**src/rtl/melody_sequencer.sv**
```systemverilog
// Plays one of two stored melodies as 4-bit tone codes for the square-wave tone generator.
// Each note is held for len*UNIT_CYCLES - GAP_CYCLES cycles, then silenced for the gap.
module melody_sequencer #(
  parameter int unsigned UNIT_CYCLES = 6_250_000,
  parameter int unsigned GAP_CYCLES  = 500_000
) (
  input  logic       i_clk,
  input  logic       i_rst_n,
  input  logic       i_start,
  input  logic       i_sel,
  input  logic       i_stop,
  output logic [3:0] o_tone,
  output logic       o_busy,
  output logic       o_done
);

  // 15*UNIT_CYCLES is never a power of two, so every count value below it fits in CntW bits.
  localparam int unsigned CntW = $clog2(15 * UNIT_CYCLES);
  localparam logic [CntW-1:0] UnitCnt = CntW'(UNIT_CYCLES);
  localparam logic [CntW-1:0] GapCnt  = CntW'(GAP_CYCLES);
  localparam logic [CntW-1:0] OneCnt  = CntW'(1);

  typedef enum logic [2:0] {
    StIdle,
    StFetch,
    StPlay,
    StGap,
    StDone
  } state_e;

  state_e          r_state;
  logic [3:0]      r_addr;
  logic            r_sel;
  logic [CntW-1:0] r_cnt;
  logic [3:0]      r_tone;
  logic            r_busy;
  logic            r_done;

  logic [7:0]      w_entry;
  logic [3:0]      w_tone;
  logic [3:0]      w_len;
  logic [CntW-1:0] w_play_load;

  // Note ROM: {tone, len}; len == 0 marks the end of a melody.
  always_comb begin
    w_entry = 8'h00;
    case ({r_sel, r_addr})
      5'h00:   w_entry = {4'd8,  4'd2};
      5'h01:   w_entry = {4'd10, 4'd2};
      5'h02:   w_entry = {4'd12, 4'd2};
      5'h03:   w_entry = {4'd15, 4'd6};
      5'h10:   w_entry = {4'd5,  4'd2};
      5'h11:   w_entry = {4'd4,  4'd2};
      5'h12:   w_entry = {4'd3,  4'd2};
      5'h13:   w_entry = {4'd1,  4'd6};
      default: w_entry = 8'h00;
    endcase
  end

  assign w_tone      = w_entry[7:4];
  assign w_len       = w_entry[3:0];
  assign w_play_load = CntW'(w_len) * UnitCnt - GapCnt - OneCnt;

  always_ff @(posedge i_clk or negedge i_rst_n) begin
    if (!i_rst_n) begin
      r_state <= StIdle;
      r_addr  <= 4'd0;
      r_sel   <= 1'b0;
      r_cnt   <= '0;
      r_tone  <= 4'd0;
      r_busy  <= 1'b0;
      r_done  <= 1'b0;
    end else if (i_stop) begin
      r_state <= StIdle;
      r_tone  <= 4'd0;
      r_busy  <= 1'b0;
      r_done  <= 1'b0;
    end else begin
      r_done <= 1'b0;
      unique case (r_state)
        StIdle: begin
          r_tone <= 4'd0;
          if (i_start) begin
            r_sel   <= i_sel;
            r_addr  <= 4'd0;
            r_busy  <= 1'b1;
            r_state <= StFetch;
          end
        end
        StFetch: begin
          if (w_len == 4'd0) begin
            r_tone  <= 4'd0;
            r_done  <= 1'b1;
            r_state <= StDone;
          end else begin
            r_tone  <= w_tone;
            r_cnt   <= w_play_load;
            r_state <= StPlay;
          end
        end
        StPlay: begin
          if (r_cnt == '0) begin
            r_tone  <= 4'd0;
            r_cnt   <= GapCnt - OneCnt;
            r_state <= StGap;
          end else begin
            r_cnt <= r_cnt - OneCnt;
          end
        end
        StGap: begin
          if (r_cnt == '0) begin
            // The address never wraps: running past entry 15 ends the melody.
            if (r_addr == 4'hF) begin
              r_done  <= 1'b1;
              r_state <= StDone;
            end else begin
              r_addr  <= r_addr + 4'd1;
              r_state <= StFetch;
            end
          end else begin
            r_cnt <= r_cnt - OneCnt;
          end
        end
        StDone: begin
          r_busy  <= 1'b0;
          r_state <= StIdle;
        end
        default: begin
          r_tone  <= 4'd0;
          r_busy  <= 1'b0;
          r_state <= StIdle;
        end
      endcase
    end
  end

  assign o_tone = r_tone;
  assign o_busy = r_busy;
  assign o_done = r_done;

endmodule

```
**config.mk**
```make
export PLATFORM = ihp-sg13g2
export DESIGN_NAME = melody_sequencer
export DESIGN_NICKNAME = d
export VERILOG_FILES = /design/src/rtl/melody_sequencer.sv
export SDC_FILE = /design/constraint.sdc
export NUM_CORES = 1
export LEC_CHECK = 0
export BUFFER_PORTS_ARGS = -buffer_cell sg13g2_buf_2
export CORE_AREA = 24 24 161 164
export CTS_CLUSTER_SIZE = 7
export DETAILED_ROUTE_END_ITERATION = 8
export DIE_AREA = 0 0 185 188
export PLACE_DENSITY = 0.35
export SYNTH_ARGS = -nofsm -noshare
export SYNTH_HDL_FRONTEND = slang
export SYNTH_SLANG_ARGS = --single-unit
export TNS_END_PERCENT = 50
```
**constraint.sdc**
```tcl
create_clock -name i_clk -period 2.3 [get_ports i_clk]
set_input_delay 0.46 -clock i_clk [delete_from_list [all_inputs] [get_ports i_clk]]
set_output_delay 0.46 -clock i_clk [all_outputs]
set_load 0.03 [all_outputs]
```
==> flow_metrics.tcl, run 1 <==
set metrics [dict create \
    hp-class "reg -> reg" \
    clkLatencyLatePin_ps 240 \
    cp_top_family "simple AND/OR/NAND/NOR gates" \
    synthesis.nets 312 \
    drt_wl_total_um 11600 \
    worstPathArrival_ps 1830 \
    nets 342 \
    hold_end "o_busy$_DFFE_PN0P_" \
    io_pins 11 \
    cts-root-buf "buf_4" \
    cts_setup_buffers 0 \
    syn_area_um2 4610 \
    outcome "complete, no violations" \
    synth_compound_area_share_pct 21.3 \
    overflow 0 \
    place_inst 326 \
    tns_ps 0 \
    crit_path_cell_trace "nor4_2, nand4_1, nor4_2, a21o_1, a21o_1" \
    taps 0 \
    dieWidth_um 185 \
    cp_slowest_cell "nand4_1" \
    min_delay_path_depth 2 \
    rows 36 \
    drc 0 \
    clk_path_buf_depth 2 \
    hpwlAfterDp_um 8830 \
    maxSlewHeadroom_pct 85.5 \
    fin_cells 342 \
    die_h_um 188 \
    avgRoutedWirePerCell_um 33.9 \
    start_util_pct 24.8 \
    max_stage_delay_ps 380 \
    synth.area.mux_share_pct 0.393 \
    min_period_ps 1700 \
    antenna_cells 0 \
    drive_gt1_share_pct 7.60 \
    grt_pass1_vias 2690 \
    max_freq_ghz 0.587 \
    synth_seq_cells 41 \
    cts_max_level 3 \
    crit_path_end_kind "flip-flop" \
    clk_pin_slew_worst_paths_ps 50 \
    ant_nets 0 \
    cts_sinks 41 \
    netlist_instances 307 \
    ir_worst_vdd_mv 2.46 \
    worst_slew_pin_slew_ps 364 \
    setup_violations 0 \
    syn_avg_cell_area_um2 15.0 \
    drt_iter0_markers 145 \
    synth_xor_area_share_pct 0.315 \
    rr_endpoint "r_addr[0]$_DFFE_PN0P_" \
    path_max_fanout 7 \
    reg2reg_depth 5 \
    grt_max_degree 9 \
    fp.coreArea_um2 18600 \
    hold_violations 0 \
    cts_made_buffers 9 \
    r2r_slack_ps 600 \
    ys.warnings.count 1 \
    cp.depth 5 \
    post-route-period-util_pct 74.1 \
    synth_cell_types 28 \
    drv_cap 0 \
    slew_viol_final 0 \
    place_congestion 0.480 \
    fanout_violations 0 \
    vias_per_cell 7.39 \
    via_count 2527 \
    worstHoldStart "o_busy$_DFFE_PN0P_" \
    hold_buffers 0 \
    grt_pass1_wl_um 18000 \
    rsz0062_at_grt "no" \
    yosys.area_share.simple_pct 29.9 \
    synth_comb_area_leader "simple AND/OR/NAND/NOR gates" \
    leakage_nw 863 \
    cts_tree "built" \
    yosysSeqAreaShare_pct 43.6 \
    finalClockSkew_ps 11.8 \
    antenna_found_initial 0 \
    start_kind "flip-flop" \
    worstPathRequired_ps 2420 \
    portBuffers 10 \
    area_growth_syn_to_layout_pct 7.04 \
    die_area_um2 34800 \
    track_usage_pct 4.62 \
    pwr_density_cell_nw_per_um2 358 \
    critPathKind "reg -> reg" \
    dr.pass1.iters 4 \
    r2r-start "r_cnt[8]$_DFFE_PN0P_" \
    path_buf_inv 0 \
    post_cts_resized 0 \
]
-- worst min-delay path, stage by stage (launching register included) --
cell and delay [ps]:
dfrbpq_1 180, a21oi_1 50, nor2_1 30
-- cells by family (layout without fill, tap and decap cells) --
group,Yosys count,in the layout
multiplexers,1,1
XOR/XNOR,1,1
AND/OR/NAND/NOR,138,138
flip-flops,41,41
buffers and inverters,32,67
AO/OA/AOI/OAI,94,94
-- per-stage QoR --
| stage | area (µm²) | utilization [%] | worst slack [ps] | power (mW) | hold slack [ps] |
|---|---|---|---|---|---|
| CTS | 4940 | 26.5 | 616 | 1.78 | 291 |
| finish | 4940 | 26.5 | 596 | 1.77 | 291 |
| global placement | 4770 | 25.6 | 428 | 1.45 | 281 |
| global route | 4940 | 26.5 | 438 | 1.85 | 310 |
| detailed placement | 4770 | 25.6 | 505 | 1.44 | 277 |
| floorplan | 4610 | - | 823 | 1.34 | 255 |
-- final cells by class --
type / instances / area [µm²]
Clock inverter: 7 / 38.1
Inverter: 14 / 76.2
Timing Repair Buffer: 37 / 287
Sequential cell: 41 / 2010
Clock buffer: 9 / 131
Fill cell: 1310 / 13700
Multi-Input combinational cell: 234 / 2400
-- layout by cell type (no fill, tap or decap) --
cell type  Yosys  final
nand3b_1       3      3
or3_1          1      1
inv_1         14     21
and2_1         9      9
nor2_2         1      1
buf_4          0      9
nor4_2         4      4
a22oi_1        5      5
a21oi_1       35     35
xnor2_1        1      1
buf_2          0     10
or4_1          5      5
nor3_2         2      2
nor4_1         9      9
and4_1         6      6
nand3_1       15     15
nor2b_1        4      4
nand4_1       13     13
nor2_1        23     23
and3_1         4      4
a221oi_1       9      9
nor3_1        17     17
dfrbpq_1      41     41
nand2b_1       4      4
or2_1          4      4
nand2_1       14     14
buf_1         18     27
a21o_1        20     20
mux2_1         1      1
o21ai_1       25     25
-- power by group --
group	internal, mW	switching, mW
Sequential	1.10	0.0859
Combinational	0.0917	0.151
Clock	0.153	0.189
-- worst max-delay path by stage --
stage	to	slack, ps	from
detailed placement	r_addr[0]$_DFFE_PN0P_	510	i_stop
global placement	r_cnt[1]$_DFFE_PN0P_	430	i_stop
finish	r_addr[0]$_DFFE_PN0P_	600	r_cnt[8]$_DFFE_PN0P_
global route	r_cnt[4]$_DFFE_PN0P_	440	r_cnt[15]$_DFFE_PN0P_
CTS	r_addr[0]$_DFFE_PN0P_	620	r_cnt[8]$_DFFE_PN0P_
floorplan	r_addr[0]$_DFFE_PN0P_	820	i_stop
-- cell usage after synthesis, drive strengths merged --
cell type,instances,area share [%]
nor4,13,4.0
a221oi,9,2.8
or3,1,0.28
a21oi,35,6.9
buf,18,2.8
or4,5,1.6
nor2b,4,0.79
and3,4,1.1
nand4,13,3.1
dfrbpq,41,44
o21ai,25,4.9
nand3b,3,0.83
nand2b,4,0.79
xnor2,1,0.31
a21o,20,5.5
nand2,14,2.2
and2,9,1.8
or2,4,0.79
a22oi,5,1.2
nand3,15,3.0
mux2,1,0.39
and4,6,1.9
nor3,19,4.1
nor2,24,3.9
inv,14,1.7
-- routing by layer --
metal / track usage, % / part of all wire (%) / routed length, µm / vias to the layer above
Metal1: - / - / - / 1237
Metal2: 10.9 / 49 / 5650 / 1232
Metal3: 7.75 / 47 / 5490 / 58
Metal4: 0.139 / 4.0 / 463 / 0
Metal5: 0 / 0 / 0 / -
-- flip-flops by register name (all words and copies together), names as in the netlist --
register and flops:
r_state 3, o_busy 1, r_addr 4, r_cnt 27, o_tone 4, r_sel 1
o_done 1
(Power assumes the default switching activity.)
==> run 2, diff against run 1 <==
- ABC_AREA: not set -> 1
- CORE_AREA: 24 24 161 164 -> 24 24 155 158
- DIE_AREA: 0 0 185 188 -> 0 0 179 182
- clock period: 2.3 -> 1.7 ns (I/O delays scaled with it)
==> flow_metrics.tcl, run 2 <==
set metrics [dict create \
    drt_wl_total_um 8350 \
    post-route-period-util_pct 91.1 \
    via_count 2098 \
    outcome "complete, no violations" \
    synth_seq_cells 41 \
    ys.flop_type "dfrbpq_1" \
    dpl_cell_area_um2 4460 \
    cts_sinks 41 \
    grt_pass1_vias 2173 \
    die_area_um2 32600 \
    drc 0 \
    drv_cap 0 \
    vias_per_cell 5.78 \
    ant_nets 0 \
    portBuffers 10 \
    worstPathArrival_ps 1660 \
    p_int_mw 2.18 \
    hp-class "in -> reg" \
    worst_slew_pin_slew_ps 246 \
    clk_path_buf_depth 2 \
    yosysSeqAreaShare_pct 47.8 \
    start_util_pct 25.0 \
    synthesis.nets 301 \
    path_max_fanout 4 \
    synth_top_area_share_pct 47.8 \
    dr.pass1.iters 4 \
    crit_path_end_kind "flip-flop" \
    antenna_found_initial 0 \
    slew_viol_final 0 \
    pwr_density_cell_nw_per_um2 633 \
    max_freq_ghz 0.646 \
    min_period_ps 1550 \
    hpwlAfterDp_um 6270 \
    p_seq_share_pct 58.3 \
    clkLatencyLatePin_ps 230 \
    cts_max_level 3 \
    top_register "r_cnt" \
    cts-root-buf "buf_4" \
    worstPathRequired_ps 1810 \
    fillers 1189 \
    area_growth_syn_to_layout_pct 14.8 \
    ys.warnings.count 1 \
    hold_violations 0 \
    layout_commonest_cell "nand2_1" \
    p_sw_mw 0.868 \
    die_h_um 182 \
    dieWidth_um 179 \
    syn_avg_cell_area_um2 14.2 \
    synthTopCellsByArea "dfrbpq_1 48%, nand2_1 9.5%, o21ai_1 7.3%" \
    start_kind "flip-flop" \
    cts_made_buffers 9 \
    rows 34 \
    tns_ps 0 \
    fanout_violations 0 \
    netlist_instances 296 \
    cts_tree "built" \
    synth.most_common_cell "nand2_1" \
    ir_worst_vdd_mv 6.22 \
    overflow 0 \
    grt_pass1_wl_um 13400 \
    taps 0 \
    clk_pin_slew_worst_paths_ps 40 \
    synth_common_cells "55 x nand2_1, 41 x dfrbpq_1, 35 x nor2_1, 34 x inv_1, 34 x o21ai_1" \
    track_usage_pct 3.70 \
    syn_area_um2 4200 \
    regArea_um2 2010 \
    final_cell_mix "50 x nand2_1, 41 x inv_1, 39 x dfrbpq_1" \
    fp.coreArea_um2 16800 \
    rsz0062_at_grt "yes" \
    combinationalPowerShare_pct 26.8 \
    critPathKind "reg -> reg" \
    setup_violations 0 \
    finalClockSkew_ps 8.77 \
    drive_gt1_share_pct 14.0 \
    postLayoutCellArea_um2 4820 \
    maxSlewHeadroom_pct 90.2 \
    antenna_cells 0 \
    synth_cell_types 27 \
    io_pins 11 \
    place_congestion 0.454 \
    switching_share_pct 28.4 \
    clkPwrFrac_pct 14.9 \
    drt_iter0_markers 71 \
    largest_register_ffs 27 \
    nets 363 \
    multi_input_area_um2 1900 \
    grt_max_degree 9 \
    yosys.area.top_type "dfrbpq_1" \
    avgRoutedWirePerCell_um 23.0 \
    leakage_nw 757 \
]
## run 2: cell type report
type	count	area share, %
clock inverters	7	0.790
clock buffers	9	2.71
repair buffers	59	11.2
inverters	36	4.22
multi-input cells	211	39.4
flip-flops and latches	41	41.7
## run 2: final timing paths
path / slack, ps / end / depth (start not counted) / from
setup / recovery: 150 / r_cnt[19]$_DFFE_PN0P_ / 13 / r_cnt[3]$_DFFE_PN0P_
hold / removal: 280 / r_sel$_DFFE_PN0P_ / 3 / i_sel
setup reg to reg: 150 / r_cnt[19]$_DFFE_PN0P_ / 13 / r_cnt[3]$_DFFE_PN0P_
hold reg to reg: 300 / r_cnt[1]$_DFFE_PN0P_ / 2 / r_cnt[1]$_DFFE_PN0P_
max in group asynchronous: 900 / r_cnt[7]$_DFFE_PN0P_ / 3 / i_rst_n
min in group asynchronous: 310 / o_busy$_DFFE_PN0P_ / 1 / i_rst_n
## run 2: worst max-delay path: stages, from the launching register on
cell,delay (ps)
dfrbpq_1,200
nor2_1,70
nand3_1,120
nor3_2,130
nand4_1,170
nor3_2,140
buf_2,120
buf_1,70
buf_1,60
buf_1,70
buf_2,80
a21oi_2,30
nand3b_1,100
a21oi_1,70
## run 2: through the flow
step	util, %	total power [mW]	cells	setup slack, ps	hold slack (ps)
final	28.7	3.05	363	152	284
after global routing	28.7	3.26	363	-51.9	260
after CTS	27.6	3.03	349	19.3	265
after detailed placement	26.6	2.56	333	27.6	290
after global placement	26.6	2.58	333	60.0	288
after floorplan	-	2.34	296	84.7	276
## run 2: routing by layer
layer	track usage [%]	wire [µm]	vias to the layer above	share of wire, %
Metal4	0	102	0	1.2
Metal1	-	-	1140	-
Metal2	8.30	4150	941	50
Metal5	0	0	-	0
Metal3	6.63	4100	17	49
## run 2: repair_timing
item | in CTS | in global routing
setup endpoints to repair | 0 | 29
gates resized for setup | 0 | 21
setup buffers | 0 | 15
hold buffers | 0 | 0
## run 2: power by group through the flow
stage	Sequential (mW)	Combinational, mW	Clock (mW)
floorplan	1.78	0.556	0
global placement	1.80	0.784	0
detailed placement	1.79	0.771	0
CTS	1.78	0.777	0.476
global route	1.81	0.930	0.516
finish	1.78	0.817	0.455
## run 2: kinds of logic (layout without fill, tap and decap cells)
logic type / Yosys count / count (layout) / share of synthesized area, %
flops: 41 / 41 / 47.8
simple gates: 142 / 142 / 28.0
buf+inv: 44 / 111 / 7.82
xor+xnor: 8 / 8 / 2.76
compound gates: 61 / 61 / 13.6
